This run uses the IHP SG13G2 PDK with a modified .lib file. The gates' delay, capacitance and power values were changed, so the results differ from those of the original IHP SG13G2. The other PDK files (.lef, .gds, wire RC) are unchanged.

**src/rtl/hex_display_arbiter_pkg.sv**
```systemverilog
// Shared definitions for the hex display arbiter: FSM state encoding,
// owner codes reported on the owner port, and the idle-timer width.
package hex_display_arbiter_pkg;

    // Arbiter state; encoded so that the state value equals the owner code.
    typedef enum logic [1:0] {
        IDLE     = 2'b00,
        HOLD_CPU = 2'b01,
        HOLD_DBG = 2'b10
    } arb_state_t;

    // Owner codes presented on the owner output.
    localparam logic [1:0] OWNER_NONE = 2'b00;
    localparam logic [1:0] OWNER_CPU  = 2'b01;
    localparam logic [1:0] OWNER_DBG  = 2'b10;

    // Width of the inactivity timer used by the optional blanking feature.
    localparam int IDLE_CNT_W = 26;

    // Maps an arbiter state onto the externally visible owner code.
    function automatic logic [1:0] owner_code(input arb_state_t st);
        case (st)
            HOLD_CPU: return OWNER_CPU;
            HOLD_DBG: return OWNER_DBG;
            default:  return OWNER_NONE;
        endcase
    endfunction

endpackage

```
**src/rtl/hex_display_arbiter_dwell_counter.sv**
```systemverilog
// Loadable down-counter that saturates at zero and flags when it is there.
// Used for the owner dwell time and, optionally, for the inactivity timer.
// Load has priority over clear, clear has priority over counting.
module hex_display_arbiter_dwell_counter #(
    parameter int WIDTH = 8
) (
    input  logic             clock,
    input  logic             reset,
    input  logic             i_load,
    input  logic [WIDTH-1:0] i_load_value,
    input  logic             i_count_en,
    input  logic             i_clear,
    output logic             o_done
);

    logic [WIDTH-1:0] r_count;

    // Count register: load, clear, or decrement toward zero and stay there.
    always_ff @(posedge clock) begin
        if (reset) begin
            r_count <= '0;
        end else if (i_load) begin
            r_count <= i_load_value;
        end else if (i_clear) begin
            r_count <= '0;
        end else if (i_count_en && (r_count != '0)) begin
            r_count <= r_count - WIDTH'(1);
        end
    end

    assign o_done = (r_count == '0);

endmodule

```
**src/rtl/hex_display_arbiter.sv**
```systemverilog
// Two-source arbiter for the shared 4-digit hex display.
// The processor and the debug path each request with a level req held until
// its one-cycle ack. A newly granted owner keeps the display for at least
// DWELL_CYCLES cycles; the current owner may refresh its value at any time.
// Contention while free is settled by a round-robin pointer.
// Optional feature macro: HEX_DISPLAY_BLANK_TIMEOUT_EN -- when defined, the
// display blanks (returns to IDLE) after IDLE_TIMEOUT cycles with no accept.
module hex_display_arbiter
    import hex_display_arbiter_pkg::*;
#(
    parameter int DWELL_CYCLES = 1024,
    parameter int IDLE_TIMEOUT = 50000000
) (
    input  logic        clock,
    input  logic        reset,
    input  logic        cpu_req,
    input  logic [15:0] cpu_data,
    output logic        cpu_ack,
    input  logic        dbg_req,
    input  logic [15:0] dbg_data,
    output logic        dbg_ack,
    output logic [15:0] display_value,
    output logic        display_enable,
    output logic [1:0]  owner
);

    localparam int                 DWELL_W    = $clog2(DWELL_CYCLES + 1);
    localparam logic [DWELL_W-1:0] DWELL_LOAD = DWELL_W'(DWELL_CYCLES - 1);

    // Reject parameter values outside the supported range at elaboration.
    generate
        if ((DWELL_CYCLES < 1) || (DWELL_CYCLES > (1 << 20))) begin : g_bad_dwell
            $error("DWELL_CYCLES must lie in 1 .. 2**20");
        end
        if ((IDLE_TIMEOUT < 1) || (IDLE_TIMEOUT > (1 << IDLE_CNT_W))) begin : g_bad_timeout
            $error("IDLE_TIMEOUT must lie in 1 .. 2**26");
        end
    endgenerate

    // Registered state
    arb_state_t  r_state;
    logic [15:0] r_display_value;
    logic        r_cpu_ack;
    logic        r_dbg_ack;
    logic        r_rr_dbg;        // 1: debug path wins the next contention

    // Next-state and control wires
    arb_state_t  w_state_next;
    logic [15:0] w_value_next;
    logic        w_cpu_ack_next;
    logic        w_dbg_ack_next;
    logic        w_rr_dbg_next;
    logic        w_dwell_load;
    logic        w_accept;
    logic        w_dwell_done;
    logic        w_idle_done;
    logic        w_free;
    logic        w_cpu_ok;
    logic        w_dbg_ok;
    logic        w_grant_cpu;
    logic        w_grant_dbg;

    // Minimum-ownership timer, loaded only when ownership changes hands.
    hex_display_arbiter_dwell_counter #(
        .WIDTH        (DWELL_W)
    ) u_dwell (
        .clock        (clock),
        .reset        (reset),
        .i_load       (w_dwell_load),
        .i_load_value (DWELL_LOAD),
        .i_count_en   (1'b1),
        .i_clear      (1'b0),
        .o_done       (w_dwell_done)
    );

`ifdef HEX_DISPLAY_BLANK_TIMEOUT_EN
    // Inactivity timer: restarted by every accept, runs while an owner holds
    // the display, parked at zero while idle. Counting down from
    // IDLE_TIMEOUT-1 gives the same expiry point as counting up to it.
    hex_display_arbiter_dwell_counter #(
        .WIDTH        (IDLE_CNT_W)
    ) u_idle (
        .clock        (clock),
        .reset        (reset),
        .i_load       (w_accept),
        .i_load_value (IDLE_CNT_W'(IDLE_TIMEOUT - 1)),
        .i_count_en   (r_state != IDLE),
        .i_clear      (r_state == IDLE),
        .o_done       (w_idle_done)
    );
`else
    assign w_idle_done = 1'b0;
`endif

    // Eligibility: a req just acked is ignored for one cycle; a non-owner
    // may only take the display when the arbiter is free.
    always_comb begin
        w_free   = (r_state == IDLE) || w_dwell_done;
        w_cpu_ok = cpu_req && !r_cpu_ack && (w_free || (r_state == HOLD_CPU));
        w_dbg_ok = dbg_req && !r_dbg_ack && (w_free || (r_state == HOLD_DBG));
    end

    // Grant selection; the pointer only moves on real contention and then
    // points at the loser.
    always_comb begin
        w_grant_cpu   = w_cpu_ok;
        w_grant_dbg   = w_dbg_ok;
        w_rr_dbg_next = r_rr_dbg;
        if (w_cpu_ok && w_dbg_ok) begin
            w_grant_cpu   = !r_rr_dbg;
            w_grant_dbg   = r_rr_dbg;
            w_rr_dbg_next = !r_rr_dbg;
        end
    end

    // FSM next state, latched value and ack pulses.
    always_comb begin
        w_state_next   = r_state;
        w_value_next   = r_display_value;
        w_cpu_ack_next = 1'b0;
        w_dbg_ack_next = 1'b0;
        w_dwell_load   = 1'b0;
        w_accept       = 1'b0;
        if (w_grant_cpu) begin
            w_state_next   = HOLD_CPU;
            w_value_next   = cpu_data;
            w_cpu_ack_next = 1'b1;
            w_dwell_load   = (r_state != HOLD_CPU);
            w_accept       = 1'b1;
        end else if (w_grant_dbg) begin
            w_state_next   = HOLD_DBG;
            w_value_next   = dbg_data;
            w_dbg_ack_next = 1'b1;
            w_dwell_load   = (r_state != HOLD_DBG);
            w_accept       = 1'b1;
        end else if ((r_state != IDLE) && w_idle_done) begin
            // Only reachable with the blanking timer built in; the value is
            // kept so a later re-enable shows the last content.
            w_state_next   = IDLE;
        end
    end

    // State and output registers.
    always_ff @(posedge clock) begin
        if (reset) begin
            r_state         <= IDLE;
            r_display_value <= 16'h0000;
            r_cpu_ack       <= 1'b0;
            r_dbg_ack       <= 1'b0;
            r_rr_dbg        <= 1'b0;
        end else begin
            r_state         <= w_state_next;
            r_display_value <= w_value_next;
            r_cpu_ack       <= w_cpu_ack_next;
            r_dbg_ack       <= w_dbg_ack_next;
            r_rr_dbg        <= w_rr_dbg_next;
        end
    end

    assign cpu_ack        = r_cpu_ack;
    assign dbg_ack        = r_dbg_ack;
    assign display_value  = r_display_value;
    assign display_enable = (r_state != IDLE);
    assign owner          = owner_code(r_state);

endmodule

```
**config.mk**
```make
export PLATFORM = ihp-sg13g2
export DESIGN_NAME = hex_display_arbiter
export DESIGN_NICKNAME = d
export VERILOG_FILES = /design/src/rtl/hex_display_arbiter_pkg.sv /design/src/rtl/hex_display_arbiter_dwell_counter.sv /design/src/rtl/hex_display_arbiter.sv
export SDC_FILE = /design/constraint.sdc
export NUM_CORES = 1
export LEC_CHECK = 0
export CAP_MARGIN = 10
export CORE_ASPECT_RATIO = 0.9
export CORE_MARGIN = 25
export CORE_UTILIZATION = 45
export DETAILED_ROUTE_END_ITERATION = 10
export DONT_BUFFER_PORTS = 1
export LIB_FILES = /design/modified/sg13g2_stdcell_typ_1p20V_25C.lib
export PLACE_DENSITY = 0.65
export SKIP_LAST_GASP = 1
export SYNTH_ARGS = -nofsm -noshare
export SYNTH_HDL_FRONTEND = slang
export SYNTH_SLANG_ARGS = --single-unit
```
**constraint.sdc**
```tcl
create_clock -name clock -period 1.15 [get_ports clock]
set_input_delay 0 -clock clock [delete_from_list [all_inputs] [get_ports clock]]
set_output_delay 0 -clock clock [all_outputs]
set_load 0.01 [all_outputs]
```
**ihp-sg13g2_excerpts/config.mk**
```make
# Some lines of ihp-sg13g2/config.mk
# A value set with ?= is a default, which the design's own settings replace.
export DONT_USE_CELLS += \
sg13g2_lgcp_1 \
sg13g2_sighold \
sg13g2_slgcp_1 \
sg13g2_dfrbp_2
export IO_PLACER_V ?= Metal2
export IO_PLACER_H ?= Metal3
export CORE_MARGIN ?= 17.5
export PLACE_DENSITY ?= 0.65
export MIN_ROUTING_LAYER    ?= Metal2
export MAX_ROUTING_LAYER    ?= Metal5
```
**ihp-sg13g2_excerpts/tech.lef**
```lef
# Some lines of ihp-sg13g2/lef/sg13g2_tech.lef
LAYER Metal2
  TYPE ROUTING ;
  DIRECTION VERTICAL ;
  PITCH 0.48 ;
  WIDTH 0.20 ;
END Metal2
LAYER Metal3
  TYPE ROUTING ;
  DIRECTION HORIZONTAL ;
  PITCH 0.42 ;
  WIDTH 0.20 ;
END Metal3
LAYER Metal4
  TYPE ROUTING ;
  DIRECTION VERTICAL ;
  PITCH 0.48 ;
  WIDTH 0.20 ;
END Metal4
LAYER Metal5
  TYPE ROUTING ;
  DIRECTION HORIZONTAL ;
  PITCH 0.42 ;
  WIDTH 0.20 ;
END Metal5
# Some lines of ihp-sg13g2/lef/sg13g2_stdcell.lef
SITE CoreSite
  CLASS CORE ;
  SIZE 0.48 BY 3.78 ;
END CoreSite
```
**ihp-sg13g2_excerpts/setRC.tcl**
```tcl
# Some lines of ihp-sg13g2/setRC.tcl
# Resistance in kohm and capacitance in pF, per um of wire. Final timing uses extracted values instead.
set_layer_rc -layer Metal2 -resistance 2.53519E-03 -capacitance 1.69121E-04
set_layer_rc -layer Metal3 -resistance 1.54329E-03 -capacitance 1.82832E-04
set_layer_rc -layer Metal4 -resistance 6.31424E-04 -capacitance 1.66454E-04
set_layer_rc -layer Metal5 -resistance 6.84051E-04 -capacitance 8.57431E-05
set_wire_rc -signal -resistance 2.07259E-03 -capacitance 1.73072E-04
set_wire_rc -clock -resistance 2.48603E-03 -capacitance 1.44812E-04
```
**ihp-sg13g2_excerpts/modified/cells.lib**
```liberty
/* modified .lib (not the original values) */
/* An excerpt, not the whole library; the values are the modified ones that the flow read. It holds,
   for a selection of cell families, the type with the most instances after synthesis of the first
   run. It also covers part of the worst setup path after synthesis of the first run. Some of that
   path's arcs have their delay table, with only the index points near the path's slews and loads.
   Of an arc's conditions, only those that set its delay on the path are kept. Further tables are
   examples, with their first few index points only. Everything else is left out. */
/* /design/modified/sg13g2_stdcell_typ_1p20V_25C.lib (modified) */
library (sg13g2_stdcell_typ_1p20V_25C) {
  delay_model : table_lookup;
  capacitive_load_unit (1,pf);
  leakage_power_unit : "1pW";
  time_unit : "1ns";
  voltage_unit : "1V";
  nom_voltage : 1.2;
  power_lut_template (POWER_7x7ds1) {
    variable_1 : input_transition_time;
    variable_2 : total_output_net_capacitance;
  }
  lu_table_template (TIMING_DELAY_7x7ds1) {
    variable_1 : input_net_transition;
    variable_2 : total_output_net_capacitance;
  }
  power_lut_template (passive_POWER_7x1ds1) {
    variable_1 : input_transition_time;
  }
  cell (sg13g2_a21o_1) {
    area : 12.7008;
    pin (X) {
      direction : "output";
      function : "((A1*A2)+B1)";
      timing () {
        related_pin : "A2";
        timing_sense : positive_unate;
        timing_type : combinational;
        when : "!B1";
        cell_fall (TIMING_DELAY_7x7ds1) {
          index_1 ("0.0186, 0.0966");
          index_2 ("0.001, 0.0234, 0.039");
          values ( \
            "0.0542986, 0.0891178, 0.108655", \
            "0.0711742, 0.106349, 0.125852" \
          );
        }
      }
    }
    pin (A1) {
      direction : "input";
      capacitance : 0.00250017;
      rise_capacitance : 0.00249318;
      fall_capacitance : 0.00250717;
    }
    pin (A2) {
      direction : "input";
      capacitance : 0.00258275;
      rise_capacitance : 0.00262328;
      fall_capacitance : 0.00254222;
    }
    pin (B1) {
      direction : "input";
      capacitance : 0.0024211;
      rise_capacitance : 0.00248028;
      fall_capacitance : 0.00236193;
    }
  }
  cell (sg13g2_a21oi_1) {
    area : 9.072;
    cell_leakage_power : 130.504;
    pin (Y) {
      direction : "output";
      function : "!((A1*A2)+B1)";
      internal_power () {
        related_pin : "B1";
        rise_power (POWER_7x7ds1) {
          index_1 ("0.0186, 0.0966");
          index_2 ("0.001, 0.0234, 0.039");
          values ( \
            "0.00293236, 0.00351742, 0.00346345", \
            "0.00285463, 0.00319201, 0.00325482" \
          );
        }
      }
    }
    pin (A1) {
      direction : "input";
      capacitance : 0.00277281;
      rise_capacitance : 0.00274705;
      fall_capacitance : 0.00279857;
    }
    pin (A2) {
      direction : "input";
      capacitance : 0.00280553;
      rise_capacitance : 0.00284815;
      fall_capacitance : 0.00276291;
    }
    pin (B1) {
      direction : "input";
      capacitance : 0.00264803;
      rise_capacitance : 0.0027129;
      fall_capacitance : 0.00258317;
    }
  }
  cell (sg13g2_and2_1) {
    area : 9.072;
    cell_leakage_power : 209.167;
    pin (X) {
      direction : "output";
      function : "(A*B)";
      timing () {
        related_pin : "A";
        timing_sense : positive_unate;
        timing_type : combinational;
        cell_rise (TIMING_DELAY_7x7ds1) {
          index_1 ("0.0186, 0.0966, 0.174");
          index_2 ("0.001, 0.0234, 0.039");
          values ( \
            "0.0583418, 0.118872, 0.157331", \
            "0.0866687, 0.148056, 0.186447", \
            "0.105258, 0.167372, 0.205962" \
          );
        }
      }
    }
    pin (A) {
      direction : "input";
      capacitance : 0.00211032;
      rise_capacitance : 0.00211183;
      fall_capacitance : 0.00210881;
    }
    pin (B) {
      direction : "input";
      capacitance : 0.00210498;
      rise_capacitance : 0.00214928;
      fall_capacitance : 0.00206067;
    }
  }
  cell (sg13g2_buf_1) {
    area : 7.2576;
    cell_leakage_power : 189.745;
    pin (X) {
      direction : "output";
      function : "A";
    }
    pin (A) {
      direction : "input";
      capacitance : 0.00174281;
      rise_capacitance : 0.0017654;
      fall_capacitance : 0.00172022;
    }
  }
  cell (sg13g2_buf_16) {
    area : 45.36;
    pin (X) {
      direction : "output";
      function : "A";
      timing () {
        related_pin : "A";
        timing_sense : positive_unate;
        timing_type : combinational;
        cell_rise (TIMING_DELAY_7x7ds1) {
          index_1 ("0.0186, 0.0966, 0.174");
          index_2 ("0.001, 0.3744");
          values ( \
            "0.0447757, 0.103954", \
            "0.074888, 0.135021", \
            "0.0944208, 0.156166" \
          );
        }
      }
    }
    pin (A) {
      direction : "input";
      capacitance : 0.0131284;
      rise_capacitance : 0.0133486;
      fall_capacitance : 0.0129083;
    }
  }
  cell (sg13g2_dfrbpq_1) {
    area : 48.9888;
    cell_leakage_power : 1000.61;
    pin (Q) {
      direction : "output";
      function : "IQ";
      timing () {
        related_pin : "CLK";
        timing_sense : non_unate;
        timing_type : rising_edge;
        cell_fall (TIMING_DELAY_7x7ds1) {
          index_1 ("0.0186, 0.0966");
          index_2 ("0.001, 0.0234");
          values ( \
            "0.131142, 0.17775", \
            "0.16311, 0.209825" \
          );
        }
      }
    }
    pin (CLK) {
      direction : "input";
      capacitance : 0.00268659;
      rise_capacitance : 0.00288027;
      fall_capacitance : 0.00246063;
      internal_power () {
        rise_power (passive_POWER_7x1ds1) {
          index_1 ("0.0186, 0.0966");
          values ( \
            "0.0159074, 0.0153511" \
          );
        }
      }
    }
    pin (D) {
      direction : "input";
      capacitance : 0.00137703;
      rise_capacitance : 0.00136724;
      fall_capacitance : 0.00138683;
    }
    pin (RESET_B) {
      direction : "input";
      capacitance : 0.00493406;
      rise_capacitance : 0.00494369;
      fall_capacitance : 0.00492603;
    }
    ff (IQ,IQN) {
      clear : "RESET_B'";
      clocked_on : "CLK";
      next_state : "D";
    }
  }
  cell (sg13g2_inv_1) {
    area : 5.4432;
    cell_leakage_power : 69.3035;
    pin (Y) {
      direction : "output";
      function : "!(A)";
      timing () {
        related_pin : "A";
        timing_sense : negative_unate;
        timing_type : combinational;
        cell_rise (TIMING_DELAY_7x7ds1) {
          index_1 ("0.0186, 0.0966");
          index_2 ("0.001, 0.0234");
          values ( \
            "0.0121332, 0.0500892", \
            "0.0235017, 0.0751536" \
          );
        }
      }
    }
    pin (A) {
      direction : "input";
      capacitance : 0.00289612;
      rise_capacitance : 0.00294839;
      fall_capacitance : 0.00284387;
    }
  }
  cell (sg13g2_mux2_1) {
    area : 18.144;
    pin (X) {
      direction : "output";
      function : "(!S*A0)+(S*A1)";
      timing () {
        related_pin : "S";
        timing_sense : negative_unate;
        timing_type : combinational;
        when : "(A0 * !A1)";
        cell_fall (TIMING_DELAY_7x7ds1) {
          index_1 ("0.0186, 0.0966");
          index_2 ("0.001, 0.0234");
          values ( \
            "0.106727, 0.157607", \
            "0.132434, 0.183258" \
          );
        }
      }
    }
    pin (A0) {
      direction : "input";
      capacitance : 0.00311422;
      rise_capacitance : 0.00316177;
      fall_capacitance : 0.00306665;
    }
    pin (A1) {
      direction : "input";
      capacitance : 0.00323076;
      rise_capacitance : 0.00327813;
      fall_capacitance : 0.0031834;
    }
    pin (S) {
      direction : "input";
      capacitance : 0.00565635;
      rise_capacitance : 0.00570818;
      fall_capacitance : 0.00560451;
    }
  }
  cell (sg13g2_mux2_2) {
    area : 19.9584;
    cell_leakage_power : 507.239;
    pin (X) {
      direction : "output";
      function : "(!S*A0)+(S*A1)";
    }
    pin (A0) {
      direction : "input";
      capacitance : 0.00310473;
      rise_capacitance : 0.00314894;
      fall_capacitance : 0.00306051;
    }
    pin (A1) {
      direction : "input";
      capacitance : 0.0032203;
      rise_capacitance : 0.00326467;
      fall_capacitance : 0.00317594;
    }
    pin (S) {
      direction : "input";
      capacitance : 0.00564724;
      rise_capacitance : 0.00569923;
      fall_capacitance : 0.00559524;
    }
  }
  cell (sg13g2_nand2b_1) {
    area : 9.072;
    cell_leakage_power : 187.782;
    pin (Y) {
      direction : "output";
      function : "!(!A_N*B)";
    }
    pin (A_N) {
      direction : "input";
      capacitance : 0.0017489;
      rise_capacitance : 0.00177224;
      fall_capacitance : 0.00172556;
    }
    pin (B) {
      direction : "input";
      capacitance : 0.00235979;
      rise_capacitance : 0.00245209;
      fall_capacitance : 0.00226749;
    }
  }
  cell (sg13g2_nand4_1) {
    area : 10.8864;
    pin (Y) {
      direction : "output";
      function : "!(A*B*C*D)";
      timing () {
        related_pin : "A";
        timing_sense : negative_unate;
        timing_type : combinational;
        cell_fall (TIMING_DELAY_7x7ds1) {
          index_1 ("0.0966, 0.174, 0.3294");
          index_2 ("0.001, 0.0234, 0.039");
          values ( \
            "0.0582987, 0.188651, 0.274726", \
            "0.0711921, 0.211921, 0.298538", \
            "0.0896455, 0.253977, 0.344903" \
          );
        }
      }
    }
    pin (A) {
      direction : "input";
      capacitance : 0.0022394;
      rise_capacitance : 0.00226393;
      fall_capacitance : 0.00221487;
    }
    pin (B) {
      direction : "input";
      capacitance : 0.00234807;
      rise_capacitance : 0.00242344;
      fall_capacitance : 0.00227268;
    }
    pin (C) {
      direction : "input";
      capacitance : 0.00236267;
      rise_capacitance : 0.00244797;
      fall_capacitance : 0.00227738;
    }
    pin (D) {
      direction : "input";
      capacitance : 0.00233949;
      rise_capacitance : 0.00243459;
      fall_capacitance : 0.00224439;
    }
  }
  cell (sg13g2_nor2_1) {
    area : 7.2576;
    cell_leakage_power : 158.384;
    pin (Y) {
      direction : "output";
      function : "!(A+B)";
      internal_power () {
        related_pin : "B";
        rise_power (POWER_7x7ds1) {
          index_1 ("0.0186, 0.0966, 0.174");
          index_2 ("0.001, 0.0234");
          values ( \
            "0.0027482, 0.00326222", \
            "0.00264557, 0.00295059", \
            "0.00283515, 0.00292338" \
          );
        }
      }
    }
    pin (A) {
      direction : "input";
      capacitance : 0.00234132;
      rise_capacitance : 0.00231938;
      fall_capacitance : 0.00236327;
    }
    pin (B) {
      direction : "input";
      capacitance : 0.00224768;
      rise_capacitance : 0.00230443;
      fall_capacitance : 0.00219091;
    }
  }
  cell (sg13g2_nor4_2) {
    area : 21.7728;
    pin (Y) {
      direction : "output";
      function : "!(A+B+C+D)";
      timing () {
        related_pin : "A";
        timing_sense : negative_unate;
        timing_type : combinational;
        cell_rise (TIMING_DELAY_7x7ds1) {
          index_1 ("0.0186, 0.0966");
          index_2 ("0.001, 0.0468");
          values ( \
            "0.0689465, 0.239391", \
            "0.0847292, 0.255514" \
          );
        }
      }
    }
    pin (A) {
      direction : "input";
      capacitance : 0.00443434;
      rise_capacitance : 0.00438311;
      fall_capacitance : 0.00448556;
    }
    pin (B) {
      direction : "input";
      capacitance : 0.00440221;
      rise_capacitance : 0.00438885;
      fall_capacitance : 0.00441556;
    }
    pin (C) {
      direction : "input";
      capacitance : 0.00436749;
      rise_capacitance : 0.00438912;
      fall_capacitance : 0.00434586;
    }
    pin (D) {
      direction : "input";
      capacitance : 0.00426116;
      rise_capacitance : 0.00440338;
      fall_capacitance : 0.00411893;
    }
  }
  cell (sg13g2_o21ai_1) {
    area : 9.072;
    cell_leakage_power : 193.759;
    pin (Y) {
      direction : "output";
      function : "!((A1+A2)*B1)";
      timing () {
        related_pin : "A1";
        timing_sense : negative_unate;
        timing_type : combinational;
        cell_rise (TIMING_DELAY_7x7ds1) {
          index_1 ("0.0186, 0.0966");
          index_2 ("0.001, 0.0234");
          values ( \
            "0.0474575, 0.158775", \
            "0.0676973, 0.181783" \
          );
        }
      }
    }
    pin (A1) {
      direction : "input";
      capacitance : 0.00286582;
      rise_capacitance : 0.00294455;
      fall_capacitance : 0.00278708;
    }
    pin (A2) {
      direction : "input";
      capacitance : 0.00283951;
      rise_capacitance : 0.00299841;
      fall_capacitance : 0.00268061;
    }
    pin (B1) {
      direction : "input";
      capacitance : 0.00272819;
      rise_capacitance : 0.00280468;
      fall_capacitance : 0.00265169;
    }
  }
  cell (sg13g2_or4_1) {
    area : 14.5152;
    cell_leakage_power : 196.092;
    pin (X) {
      direction : "output";
      function : "(A+B+C+D)";
      timing () {
        related_pin : "A";
        timing_sense : positive_unate;
        timing_type : combinational;
        cell_rise (TIMING_DELAY_7x7ds1) {
          index_1 ("0.0186, 0.0966, 0.174");
          index_2 ("0.001, 0.0234");
          values ( \
            "0.0574175, 0.116612", \
            "0.0940355, 0.1531", \
            "0.119339, 0.179454" \
          );
        }
      }
    }
    pin (A) {
      direction : "input";
      capacitance : 0.00191501;
      rise_capacitance : 0.00192475;
      fall_capacitance : 0.00190526;
    }
    pin (B) {
      direction : "input";
      capacitance : 0.00184789;
      rise_capacitance : 0.00187387;
      fall_capacitance : 0.00182192;
    }
    pin (C) {
      direction : "input";
      capacitance : 0.00182365;
      rise_capacitance : 0.00186137;
      fall_capacitance : 0.00178593;
    }
    pin (D) {
      direction : "input";
      capacitance : 0.00176289;
      rise_capacitance : 0.00184006;
      fall_capacitance : 0.00168573;
    }
  }
  cell (sg13g2_tiehi) {
    area : 7.2576;
    cell_leakage_power : 136.455;
    pin (L_HI) {
      direction : "output";
      function : "1";
    }
  }
  cell (sg13g2_xnor2_1) {
    area : 14.5152;
    cell_leakage_power : 358.371;
    pin (Y) {
      direction : "output";
      function : "!(A^B)";
      timing () {
        related_pin : "A";
        timing_sense : non_unate;
        timing_type : combinational;
        cell_rise (TIMING_DELAY_7x7ds1) {
          index_1 ("0.0186, 0.0966, 0.174");
          index_2 ("0.001, 0.0234, 0.039");
          values ( \
            "0.0337256, 0.115577, 0.171335", \
            "0.0508014, 0.135521, 0.191505", \
            "0.0614093, 0.152748, 0.209215" \
          );
        }
      }
    }
    pin (A) {
      direction : "input";
      capacitance : 0.00444121;
      rise_capacitance : 0.00446743;
      fall_capacitance : 0.00441499;
    }
    pin (B) {
      direction : "input";
      capacitance : 0.00401976;
      rise_capacitance : 0.00403659;
      fall_capacitance : 0.00400294;
    }
  }
}
```
# results with the modified .lib
# Yosys cells after proc, flatten, opt, wreduce, memory -nomap -nowiden
# Index checks and enable logic that the tools add are counted.
# word_totals
register_bits	32
in_bits	36
word_cells	45
# op_classes
add_sub_neg	1
n_eq_ne	4
muxes	13
reduce_logical	19
# ops
op	n
16-bit two-way mux	2
10-bit two-way mux	2
11-bit zero test	1
11-bit nonzero test	1
11-bit by 1-bit subtractor with 11-bit output (second input constant)	1
1-bit two-way mux	7
2-bit nonzero test	3
1-bit logical AND	5
2-bit one-hot mux with 2 select lines	1
2-bit OR reduction	2
1-bit zero test	3
1-bit logical OR	3
2-bit by 1-bit == test with 1-bit output (second input constant)	1
2-bit == test (second input constant)	1
2-bit zero test	1
2-bit two-way mux	1
2-bit by 1-bit inequality test with 1-bit output (second input constant)	1
2-bit inequality test (second input constant)	1

# Depth between registers and ports, before layout
# Gate-level depths: netlist of the first run.
# logic_depth
depth_word	9
ltp_mapped	8
mapped_depth_nobuf	5

# Modules after synthesis
# From an unflattened synthesis of the first run, not the netlist that was laid out.
# hier_totals
hier_cells	236
hier_area_um2	3742.7
# by_module_without_submodules
module	instances	cells_per_inst	area_per_inst_um2	seq_area_each_um2
hex_display_arbiter	1	145	2378.6	1028.8
hex_display_arbiter_dwell_counter	1	91	1364.1	538.9

# Least setup slack after synthesis of the first run
# No wires, ideal clock.
# synth_timing
kind	register to register
startpoint	register u_dwell.r_count[0]
endpoint	register r_display_value[10] (netlist: display_value[10])
setup_ns	0.098
arrival_ns	0.832
required_time_ns	1.052
setup_slack_ns	0.221
stages_incl_launch_ff	9
path_buffers	3
period_less_slack_ns	0.929
cell_sequence	dfrbpq_1 > nor4_2 > nand4_1 > buf_4 > a221oi_1 > buf_8 > buf_16 > mux2_1 > a21o_1
# synth_via
elab_chain_cells	7
# synth_rtl
element	line	text
from (decl)	hex_display_arbiter_dwell_counter.sv:16	logic [WIDTH-1:0] r_count;
from (signal assigned)	hex_display_arbiter_dwell_counter.sv:23	r_count <= i_load_value;
from (signal assigned)	hex_display_arbiter_dwell_counter.sv:27	r_count <= r_count - WIDTH'(1);
11-bit zero test (*)	hex_display_arbiter_dwell_counter.sv:31	assign o_done = (r_count == '0);
1-bit logical OR (*)	hex_display_arbiter.sv:98	w_free = (r_state == IDLE) || w_dwell_done;
1-bit logical OR (on tied branches)	hex_display_arbiter.sv:99, hex_display_arbiter.sv:100	
1-bit logical AND (on tied branches)	hex_display_arbiter.sv:99, hex_display_arbiter.sv:100	
1-bit logical AND	hex_display_arbiter.sv:109	if (w_cpu_ok && w_dbg_ok) begin
1-bit two-way mux	hex_display_arbiter.sv:109	
16-bit two-way mux / 2-bit nonzero test (equally long branches)	n/a	
to (signal assigned)	hex_display_arbiter.sv:153	r_display_value <= w_value_next;
to (decl)	hex_display_arbiter.sv:42	logic [15:0] r_display_value;
# Every way passes the cells marked *; elsewhere a longest branch is shown, timed or not.
# A chain may end at the register's enable or synchronous reset.

# Worst setup path after layout of the first run
# layout_timing
startpoint	register u_dwell.r_count[0]
endpoint	register u_dwell.r_count[10]
# layout_via
elab_chain_cells	9
# layout_rtl
element	line	text
11-bit zero test	hex_display_arbiter_dwell_counter.sv:31	
1-bit logical OR	hex_display_arbiter.sv:98	
1-bit logical OR (on tied branches)	hex_display_arbiter.sv:99, hex_display_arbiter.sv:100	
1-bit logical AND (on tied branches)	hex_display_arbiter.sv:99, hex_display_arbiter.sv:100	
1-bit logical AND	hex_display_arbiter.sv:109	
1-bit two-way mux	hex_display_arbiter.sv:109	
1-bit two-way mux	hex_display_arbiter.sv:130	end else if (w_grant_dbg) begin
1-bit two-way mux	hex_display_arbiter.sv:124	if (w_grant_cpu) begin
2-bit OR reduction (no source line)	n/a	
# Parallel ways exist; a longest one is shown, timed or not.

# The excerpt's cells in the synthesized netlist of the first run
# synth_cell_usage
cell	n	total_area_um2
dfrbpq_1	32	1567.6
nor2_1	25	181.4
a21oi_1	24	217.7
inv_1	20	108.9
a21o_1	16	203.2
mux2_2	8	159.7
mux2_1	8	145.2
nand2b_1	8	72.6
o21ai_1	8	72.6
buf_1	6	43.5
xnor2_1	2	29.0
and2_1	2	18.1
buf_16	1	45.4
nor4_2	1	21.8
or4_1	1	14.5
nand4_1	1	10.9
tiehi	1	7.3
types not in the excerpt (14)	28	315.7
all cells	192	3235.0

# Slew, load and delay along the worst setup path after synthesis of the first run
# No wires, ideal clock.
# synth_path_start
kind	register to register
launch_clk_at_ns	0.0000
# synth_path_arcs
cell	arc	edge_in_out	in_slew_ns	load_pF	arc_delay_ns
dfrbpq_1	CLK to Q	rise to fall	0.0000	0.0130	0.1485
nor4_2	A to Y	fall to rise	0.0416	0.0145	0.1238
nand4_1	A to Y	rise to fall	0.1128	0.0027	0.0712
buf_4	A to X	fall to fall	0.0578	0.0270	0.0795
a221oi_1	A2 to Y	fall to rise	0.0291	0.0067	0.0938
buf_8	A to X	rise to rise	0.0823	0.0589	0.0878
buf_16	A to X	rise to rise	0.0358	0.0504	0.0593
mux2_1	S to X	rise to fall	0.0218	0.0025	0.1113
a21o_1	A2 to X	fall to fall	0.0258	0.0014	0.0565
# synth_capture
arrival_ns	0.8316
required_time_ns	1.0522
setup_slack_ns	0.2206

# results with the modified .lib
==> summary.txt, run 1 <==
Synth area leaders: dfrbpq_1 (48%), a21oi_1 (6.7%), a21o_1 (6.3%), nor2_1 (5.6%), mux2_2 (4.9%)
Critical Path End Type: flip-flop
Clk root buf: buf_4
Vias: 1555
PD cells: 862.4 mW/mm^2
Core region area: 0.006713 mm^2
CP peak stage delay: 320 ps
CP arrival: 1140 ps
Multi-input gate area: 0.001424 mm^2
Fin crit period: 1079 ps
Slew @ Worst Pin: 228.1 ps
Worst path depth: 7
Netlist cell types: 31
CP startpoint kind: flip-flop
Final Hold Vio Count: 0
GRT Total Usage: 0.05360
Hold endpoint: r_rr_dbg
Comb pwr share: 0.160
Filler cells: 328
Die ar.: 0.01818 mm^2
Net Sw Power: 572.5 uW
Sw frac: 0.1573
Maximum root-to-sink buffer count: 2
GP Congestion: 0.5290
Clk slew on worst S/H paths: 30 ps
Lkg Pwr: 0.4044 uW
Nets: 319
Critical path class: reg2reg
F_max: 926.6 MHz
H-Tree Level Count: 3
Top-level I/O count: 57
CP bufs+invs: 3
Hold_sp: dbg_req
Worst hold slack: 17.04 ps
Grt total ovfl: 0
Outcome: completed
First-pass GRT wire length: 10700 um
Post-DP HPWL: 5145 um
Worst R2R End: u_dwell.r_count[10]
CTS buffer count: 9
#FFs+latches synth: 32
Reg2reg start: u_dwell.r_count[0]
Max-Cap Viols: 0
Height of the die: 130.4 um
Crit path max fanout: 5
Initial Util: 0.4819
CTS Sinks: 32
Slew HR: 0.9090
Area share of the largest cell type after synthesis: 0.4846
Largest net degree at the start of global routing: 18
Layout Skew: 3.591 ps
P_int: 3067 uW
Register-to-register setup slack: 70 ps
Synth Cell Area: 0.003235 mm^2
Row count: 20
Antenna violations before repair: 0
Sequential share of power: 0.699
Final core utilization: 0.6286
Setup TNS: 0 ps
Mapped Cells: 192
Final antenna-violating net count: 0
Sequential cell area: 0.001568 mm^2
CP Launch Point: u_dwell.r_count[0]
Pins over their fanout limit: 0
Max rail drop VDD: 4734 uV
Sequential area share after synthesis: 0.4846
Port buffer count: 0
Drt first pass iters: 5
DR iter-0 viols: 128
Clock share of power: 0.141
Die width: 139.4 um
# setup viols final: 0
Antenna cells: 0
Area delta synth->final: 30.45%
Wire per inst: 25.81 um
Residual DRC: 0
Via density: 5.534
WL final: 7253 um
Cells on Worst Hold Path: 5
Vias in the first global route: 1591
Hold WC Path Type: in2reg
Leading cell types in the layout, fill and taps excluded: dlygate4sd3_1 (36), dfrbpq_1 (32), tiehi (32)
Syn_area_per_cell: 16.85 um^2
Pins Over Slew Limit: 0
Critical path, cell by cell: nor4_2 > nand4_1 > buf_2 > buf_1 > a221oi_1 > dlygate4sd3_1 > a21oi_1
Tcrit/Tclk final: 0.9385
Placed Instance Area: 0.003444 mm^2
Critical Path RT: 1210 ps
Clock Latency Late Sink: 160 ps
CP delay by family, top: buffers and inverters
Final instance area: 0.004220 mm^2
Slowest-stage cell, CP: dlygate4sd3_1
CTS tree: built
Most common cell after layout, fill and taps aside: dlygate4sd3_1
Tap Cells: 0
Worst reg2reg path depth: 7
Share of cells above drive strength 1: 0.08897
Synth warn: 1
Synth area leader: dfrbpq_1
synthesized netlist by cell type:
cell      number
dfrbpq_1      32
nor2_1        25
a21oi_1       24
inv_1         20
a21o_1        16
mux2_1         8
mux2_2         8
nand2b_1       8
o21ai_1        8
buf_1          6
nor2b_1        5
nand2_1        4
nor3_1         4
a221oi_1       3
and2_1         2
nand3_1        2
nor4_1         2
xnor2_1        2
a22oi_1        1
and3_1         1
and4_2         1
buf_16         1
buf_4          1
buf_8          1
nand3b_1       1
nand4_1        1
nor3_2         1
nor4_2         1
or4_1          1
tiehi          1
xor2_1         1
state kept, by name, indices dropped and copies added (netlist names):
signal and flops:
dbg_ack 1, display_value 16, r_rr_dbg 1, cpu_ack 1
u_dwell.r_count 11, r_state 2
power by group through the flow:
| stage | sequential [uW] | combinational (uW) | clock [uW] |
|---|---|---|---|
| floorplan | 2530 | 413 | 0 |
| global placement | 2560 | 457 | 0 |
| detailed placement | 2570 | 472 | 0 |
| CTS | 2550 | 554 | 534 |
| global route | 2560 | 643 | 577 |
| finish | 2550 | 582 | 512 |
worst max-delay path by stage:
stage / to / slack (ps)
2_1_floorplan: display_value[10] / 220
3_3_place_gp: display_value[13] / 120
3_5_place_dp: display_value[14] / 70
4_1_cts: u_dwell.r_count[10] / 50
5_1_grt: r_state[1] / -20
6_report: u_dwell.r_count[10] / 70
through the flow:
| stage | setup WS [ps] | std cells | power (uW) |
|---|---|---|---|
| 6_report | 70.76 | 281 | 3640 |
| 5_1_grt | -19.09 | 281 | 3781 |
| 4_1_cts | 48.04 | 271 | 3638 |
| 3_5_place_dp | 65.99 | 229 | 3040 |
| 3_3_place_gp | 123.9 | 229 | 3018 |
| 2_1_floorplan | 220.6 | 223 | 2945 |
worst reg2reg max path: cells and delay by family, from the launching register on:
| kind | cells | stage delay, ps |
|---|---|---|
| AOI/OAI and AO/OA | 2 | 140 |
| buffers and inverters | 3 | 480 |
| DFF | 1 | 170 |
| and+or+nand+nor | 2 | 190 |
routing by layer:
metal / track usage / share of wire / wire [um]
Metal2: 0.1433 / 0.57 / 4136
Metal3: 0.07664 / 0.39 / 2855
Metal4: 0.001963 / 0.031 / 226
Metal5: 0 / 0.0048 / 35
logic make-up (layout without fill, tap and decap cells):
family,after synthesis,after routing,synth area share
xor gates and xnor gates,3,3,0.01346
DFF,32,32,0.4846
muxes,16,16,0.09422
buffers and inverters,29,87,0.07291
and+or+nand+nor,59,59,0.1632
other,1,32,0.002243
AOI/OAI and AO/OA,52,52,0.1694
layout make-up:
| cell class | instances | share of cell area |
|---|---|---|
| sequential | 32 | 0.3715 |
| tie | 32 | 0.05503 |
| multi-input combinational | 130 | 0.3375 |
| timing repair buffer | 58 | 0.1793 |
| inverter | 20 | 0.02580 |
| clock buffer | 9 | 0.03095 |
repair_timing:
| item | CTS | global route |
|---|---|---|
| setup endpoints to repair | 0 | 8 |
| setup buffers | 0 | 5 |
| hold buffers | 33 | 3 |
| resized for setup | 0 | 3 |
| hold endpoints to repair | 32 | 3 |
No activity file was read; power rests on OpenSTA's default activity.
==> run 2, diff against run 1 <==
--- a/config.mk
+++ b/config.mk
@@ -5,10 +5,12 @@
 export SDC_FILE = /design/constraint.sdc
 export NUM_CORES = 1
 export LEC_CHECK = 0
+export ABC_AREA = 1
 export CAP_MARGIN = 10
 export CORE_ASPECT_RATIO = 0.9
 export CORE_MARGIN = 25
 export CORE_UTILIZATION = 45
+export CTS_BUF_LIST = sg13g2_buf_8 sg13g2_buf_16
 export DETAILED_ROUTE_END_ITERATION = 10
 export DONT_BUFFER_PORTS = 1
 export LIB_FILES = /design/modified/sg13g2_stdcell_typ_1p20V_25C.lib
# results with the modified .lib
==> run 2 against run 1 <==
Net effect: non-clock buffer count decreased by 8; largest cell class unchanged; design area increased by 0.82%; sequential share of layout area decreased by 0.26 points; cell count increased by 1.1%; sequential power decreased by 2%; critical path type unchanged; largest power group unchanged; first-iteration DRC count decreased by 71%.
==> summary.txt, run 2 <==
Outcome: completed
GRT Total Usage: 0.05263 (-0.0009746)
Filler cells: 346 (+5.5%)
Synth Cell Area: 0.003255 mm^2 (+0.62%)
Synth area leader: dfrbpq_1
Largest family of logic cells by synthesized area: compound AO/OA/AOI/OAI gates
Crit path max fanout: 5 (unchanged)
Reg2reg start: u_dwell.r_count[4]
Syn_area_per_cell: 16.11 um^2 (-4.4%)
Initial Util: 0.4849 (+0.002973)
Slowest-stage cell, CP: dlygate4sd3_1
Final antenna-violating net count: 0 (unchanged)
Via density: 5.106 (-7.7%)
Setup TNS: 0 ps (unchanged)
CTS buffer count: 9 (unchanged)
WL final: 6809 um (-6.1%)
Residual DRC: 0 (unchanged)
# setup viols final: 0 (unchanged)
CTS Sinks: 32 (unchanged)
Clk slew on worst S/H paths: 20 ps (about the same)
DR iter-0 viols: 37 (-71%)
Hold_sp: dbg_req
Post-DP HPWL: 4770 um (-7.3%)
Max rail drop VDD: 16290 uV (+240%)
CP arrival: 1090 ps (-50 ps)
Max-Cap Viols: 0 (unchanged)
CP delay by family, top: buffers and inverters
Critical Path End Type: flip-flop
Top-level I/O count: 57 (unchanged)
Die width: 139.7 um (+0.20%)
Maximum root-to-sink buffer count: 2 (unchanged)
Flip-flop count of the largest register after layout: 16 (unchanged)
CP startpoint kind: flip-flop
PD cells: 907.0 mW/mm^2 (+5.2%)
Synth area leaders: dfrbpq_1 (48%), a21oi_2 (9.8%), a21oi_1 (7.5%), a21o_1 (6.2%), inv_1 (4.7%)
Hold WC Path Type: in2reg
Area share of xor/xnor cells in the synthesized design: 0.03122 (+0.01775)
Complex-gate fraction of the synthesized area: 0.2386 (+0.06921)
CP bufs+invs: 2 (-1)
Final instance area: 0.004255 mm^2 (+0.82%)
Critical path, cell by cell: nor2_1 > nand2_1 > nor2_2 > nand2_2 > nor2b_2 > a21oi_1 > nor2_2 > nor2_1 > buf_1 > a21o_1 > a21oi_2 > dlygate4sd3_1
F_max: 935.3 MHz (+0.95%)
Antenna violations before repair: 0 (unchanged)
First-pass GRT wire length: 10250 um (-4.2%)
Mapped Cells: 202 (+5.2%)
Proportion of synthesized area in mux cells: 0 (-0.09422)
CP Launch Point: u_dwell.r_count[4]
CTS tree: built
Drt first pass iters: 4 (-1)
Simple-gate share of the synthesized area: 0.1611 (-0.002117)
Share of cells above drive strength 1: 0.1937 (+0.1047)
Netlist cell types: 25 (-19%)
Height of the die: 130.7 um (+0.19%)
Core region area: 0.006713 mm^2 (unchanged)
Wire per inst: 23.98 um (-7.1%)
Placed Instance Area: 0.003466 mm^2 (+0.63%)
H-Tree Level Count: 3 (unchanged)
Final Hold Vio Count: 0 (unchanged)
Vias in the first global route: 1516 (-4.7%)
Antenna cells: 0 (unchanged)
Total Power: 3859 uW (+6.0%)
Nets: 322 (+0.94%)
Worst hold slack: 49.30 ps (+32.26 ps)
Slew HR: 0.9438 (+0.03473)
Port buffer count: 0 (unchanged)
Area delta synth->final: 30.71%
Sequential area share after synthesis: 0.4816 (-0.002977)
Tap Cells: 0 (unchanged)
Clock Latency Late Sink: 120 ps (-40 ps)
Largest net degree at the start of global routing: 31 (+13)
Synth warn: 1 (unchanged)
CP peak stage delay: 290 ps (-30 ps)
Vias: 1450 (-6.8%)
Most common cell after layout, fill and taps aside: dlygate4sd3_1
GP Congestion: 0.5292 (about the same)
Grt total ovfl: 0 (unchanged)
Area share of the largest cell type after synthesis: 0.4816 (-0.002977)
Post-synth top cells: dfrbpq_1 (32), inv_1 (28), a21oi_1 (27), a21oi_2 (22), a21o_1 (16)
Buffer count from post-CTS setup fixing: 0 (unchanged)
Leading cell types in the layout, fill and taps excluded: dlygate4sd3_1 (33), tiehi (32), dfrbpq_1 (31)
Critical path class: reg2reg
RSZ-0062 raised after global routing: no
#FFs+latches synth: 32 (unchanged)
Tcrit/Tclk final: 0.9297 (-0.008800)
Row count: 20 (unchanged)
Pins over their fanout limit: 0 (unchanged)
Ys flop type: dfrbpq_1
Layout Skew: 1.509 ps (-2.082 ps)
Most frequent cell after synthesis: dfrbpq_1
Die ar.: 0.01825 mm^2 (+0.39%)
Clk root buf: buf_8
Slew @ Worst Pin: 141.0 ps (-87.07 ps)
Lkg Pwr: 0.3896 uW (-3.7%)
Critical Path RT: 1170 ps (-40 ps)
Fin crit period: 1069 ps (-10.12 ps)
Pins Over Slew Limit: 0 (unchanged)
## run 2: cell count changes after synthesis, moves of 8 or more
cell | previous run | this run
a21oi_2 | 0 | 22
inv_1 | 20 | 28
mux2_1 | 8 | 0
mux2_2 | 8 | 0
nand2_1 | 4 | 15
nand2_2 | 0 | 9
nor2_1 | 25 | 12
## run 2: cell families (layout without fill, tap and decap cells)
family,count (synthesis),in the layout
xor gates and xnor gates,7,7
other,1,32
buffers and inverters,38,89
DFF,32,32
AOI/OAI and AO/OA,66,66
and+or+nand+nor,58,58
## run 2: where the power goes
group | internal (uW) | switching [uW] | total, uW
Clock | 556 | 279 | 836
Combinational | 260 | 249 | 510
Sequential | 2440 | 76.2 | 2510
Total | 3250 | 605 | 3860
## run 2: path summary, 6_finish.rpt
kind	cells after the start	slack, ps	to
setup / recovery	12	80	display_value[10]
hold / removal	5	50	dbg_ack
setup reg to reg	12	80	display_value[10]
hold reg to reg	2	230	r_rr_dbg
## run 2: layer usage
metal	up-vias	wire (um)	track usage
Metal5	-	0	0
Metal3	20	3065	0.08088
Metal2	619	3620	0.1355
Metal1	811	-	-
Metal4	0	123	0
## run 2: area by class of cell
type / count / area (um^2) / share of cell area
repair buffers: 50 / 667.7 / 0.1569
clock buffers: 9 / 212.3 / 0.04989
multi-input cells: 131 / 1403 / 0.3296
inverters: 30 / 170.6 / 0.04009
flip-flops and latches: 32 / 1569 / 0.3689
tie cells: 32 / 232.2 / 0.05458
## run 2: worst reg2reg max path: stages, from the launching register on
cell and delay [ps]:
dfrbpq_2 160, nor2_1 40, nand2_1 40, nor2_2 40, nand2_2 30, nor2b_2 50, a21oi_1 50, nor2_2 50
nor2_1 50, buf_1 80, a21o_1 60, a21oi_2 30, dlygate4sd3_1 290
## run 2: metrics by stage
stage	cells	worst slack, ps	utilization
after floorplan	233	407.5	-
after global placement	237	254.7	0.5162
after detailed placement	237	248.5	0.5162
after CTS	279	92.83	0.6281
after global routing	284	0.5547	0.6338
final	284	80.88	0.6338
## run 2: what timing repair did
| item | CTS | global route |
|---|---|---|
| endpoints found under the setup margin | 0 | 1 |
| hold buffers | 33 | 0 |
| resized for setup | 0 | 1 |
| endpoints found under the hold margin | 32 | 0 |
==> run 3, diff against run 2 <==
--- a/config.mk
+++ b/config.mk
@@ -5,7 +5,6 @@
 export SDC_FILE = /design/constraint.sdc
 export NUM_CORES = 1
 export LEC_CHECK = 0
-export ABC_AREA = 1
 export CAP_MARGIN = 10
 export CORE_ASPECT_RATIO = 0.9
 export CORE_MARGIN = 25
# results with the modified .lib
==> run 3 against run 2 <==
Net effect: critical path depth decreased by 6; maximum frequency up 3.4%; die area fell by 0.39%; first-iteration DRC count increased to 2.5 times the previous value; non-clock buffer count shrank 32; sequential power increased by 2%; routed wire length decreased by 5.5%; clock power shrank 0.7%; worst hold slack worse by 26 ps; largest cell class unchanged.
==> summary.txt, run 3 (synthesized netlist as in run 1, its figures left out) <==
Largest net degree at the start of global routing: 18 (-42%)
Final antenna-violating net count: 0 (unchanged)
Wl on Metal2: 3461 um (-4.4%)
Tap Cells: 0 (unchanged)
Via density: 5.855 (+15%)
PD cells: 1048 mW/mm^2 (+16%)
Max-Cap Viols: 0 (unchanged)
Die width: 139.4 um (-0.20%)
Share of cells above drive strength 1: 0.09544 (-0.09823)
Lkg Pwr: 0.4544 uW (+17%)
Pins Over Slew Limit: 0 (unchanged)
First-pass GRT wire length: 9806 um (-4.4%)
Pins over their fanout limit: 0 (unchanged)
Max rail drop VDD: 7647 uV (-53%)
Total Power: 3870 uW (+0.28%)
Critical Path RT: 1170 ps (about the same)
Drt first pass iters: 4 (unchanged)
Height of the die: 130.4 um (-0.19%)
Clk root buf: buf_8
Port buffer count: 0 (unchanged)
Top-level I/O count: 57 (unchanged)
Hold WC Path Type: in2reg
Row count: 20 (unchanged)
Final std cells w/o fill: 241 (-15%)
Slew @ Worst Pin: 216.8 ps (+75.78 ps)
Vias: 1411 (-2.7%)
Leading cell types in the layout, fill and taps excluded: dfrbpq_1 (32), tiehi (32), nor2_1 (25)
CTS Sinks: 32 (unchanged)
Final Hold Vio Count: 0 (unchanged)
Residual DRC: 0 (unchanged)
Fin crit period: 1034 ps (-35.61 ps)
H-Tree Level Count: 3 (unchanged)
Critical Path End Type: flip-flop
GRT Total Usage: 0.04889 (-0.003736)
Critical path class: reg2reg
Placed Instance Area: 0.003444 mm^2 (-0.63%)
Area delta synth->final: 14.13%
F_max: 967.6 MHz (+3.4%)
Vias in the first global route: 1459 (-3.8%)
Tcrit/Tclk final: 0.8987 (-0.03097)
CTS buffer count: 9 (unchanged)
Post-DP HPWL: 5145 um (+7.9%)
CP arrival: 1060 ps (-30 ps)
DR WL Metal4: 192 um (+56%)
Antenna cells: 0 (unchanged)
# setup viols final: 0 (unchanged)
RSZ-0062 raised after global routing: yes
Layout Skew: 1.167 ps (-0.3420 ps)
Place WS: 65.99 ps (-182.5 ps)
CTS tree: built
Placed Cells: 229 (-3.4%)
Final instance area: 0.003692 mm^2 (-13%)
Outcome: completed
Wire per inst: 26.71 um (+11%)
DR iter-0 viols: 94 (+150%)
Highest Signal Layer: Metal4
Nets: 279 (-13%)
Antenna violations before repair: 0 (unchanged)
GP Congestion: 0.5290 (about the same)
Clock Latency Late Sink: 120 ps (about the same)
Grt total ovfl: 0 (unchanged)
WL final: 6437 um (-5.5%)
Initial Util: 0.4819 (-0.002973)
Final worst slack: 116.5 ps (+35.61 ps)
Core region area: 0.006713 mm^2 (unchanged)
Filler cells: 379 (+9.5%)
Crit path max fanout: 6 (+1)
Slew HR: 0.9135 (-0.03022)
Metal3 WL post-DR: 2783 um (-9.2%)
Maximum root-to-sink buffer count: 2 (unchanged)
Die ar.: 0.01818 mm^2 (-0.39%)
Clk slew on worst S/H paths: 20 ps (about the same)
Flip-flop count of the largest register after layout: 16 (unchanged)
CP startpoint kind: flip-flop
run 3: changes by cell type in the layout (fill, tap and decap cells not counted), sizes merged, moves of 2 or more:
| cell | delta |
|---|---|
| xor2 | -3 |
| nor2 | +6 |
| nand2 | -20 |
| nand2b | +5 |
| a221oi | +3 |
| inv | -10 |
| mux2 | +16 |
| o21ai | +7 |
| dlygate4sd3 | -32 |
| a21oi | -25 |
| and2 | +2 |
| nor4 | +3 |
| nand3 | +2 |
run 3: path summary, 6_finish.rpt:
check	startpoint	endpoint	slack, ps	cells after the start
worst min-delay path	dbg_req	dbg_ack	20	4
worst max-delay path	u_dwell.r_count[7]	display_value[10]	120	6
worst min register to register	u_dwell.r_count[9]	u_dwell.r_count[9]	250	2
worst max register to register	u_dwell.r_count[7]	display_value[10]	120	6
run 3: timing repair:
action | in CTS | in global routing
setup endpoints to repair | 0 | 7
setup buffers | 0 | 0
endpoints found under the hold margin | 17 | 0
gates resized for setup | 0 | 2
hold buffers | 1 | 0
run 3: per-stage QoR:
stage / utilization / hold slack [ps] / TNS (ps)
floorplan: - / 112.1 / 0
CTS: 0.5470 / 18.29 / 0
detailed placement: 0.5130 / 45.11 / 0
finish: 0.5500 / 23.33 / 0
global placement: 0.5130 / 45.71 / 0
global route: 0.5500 / 27.78 / -30.99
run 3: layout make-up:
class / instances / area [um^2] / share of cell area
inverter: 20 / 108.9 / 0.02948
tie: 32 / 232.2 / 0.06290
timing repair buffer: 18 / 143.3 / 0.03882
sequential: 32 / 1568 / 0.4246
clock buffer: 9 / 212.3 / 0.05749
multi-input combinational: 130 / 1428 / 0.3867
run 3: power by group:
| group | switching (uW) | total (uW) | internal [uW] |
|---|---|---|---|
| Combinational | 231 | 492 | 260 |
| Sequential | 89.9 | 2550 | 2460 |
| Clock | 273 | 830 | 556 |
run 3: worst max-delay path: stages (launching register included):
cell      delay, ps
dfrbpq_1        160
nor3_2           90
nand4_1         100
a221oi_1        200
buf_1           170
mux2_1          140
a21o_1           60
run 3: metal layers:
layer | GRT usage | up-vias
Metal2 | 0.1239 | 624
Metal3 | 0.07606 | 41
Metal4 | 0.0007362 | 0
Metal5 | 0 | -
Metal1 | - | 746
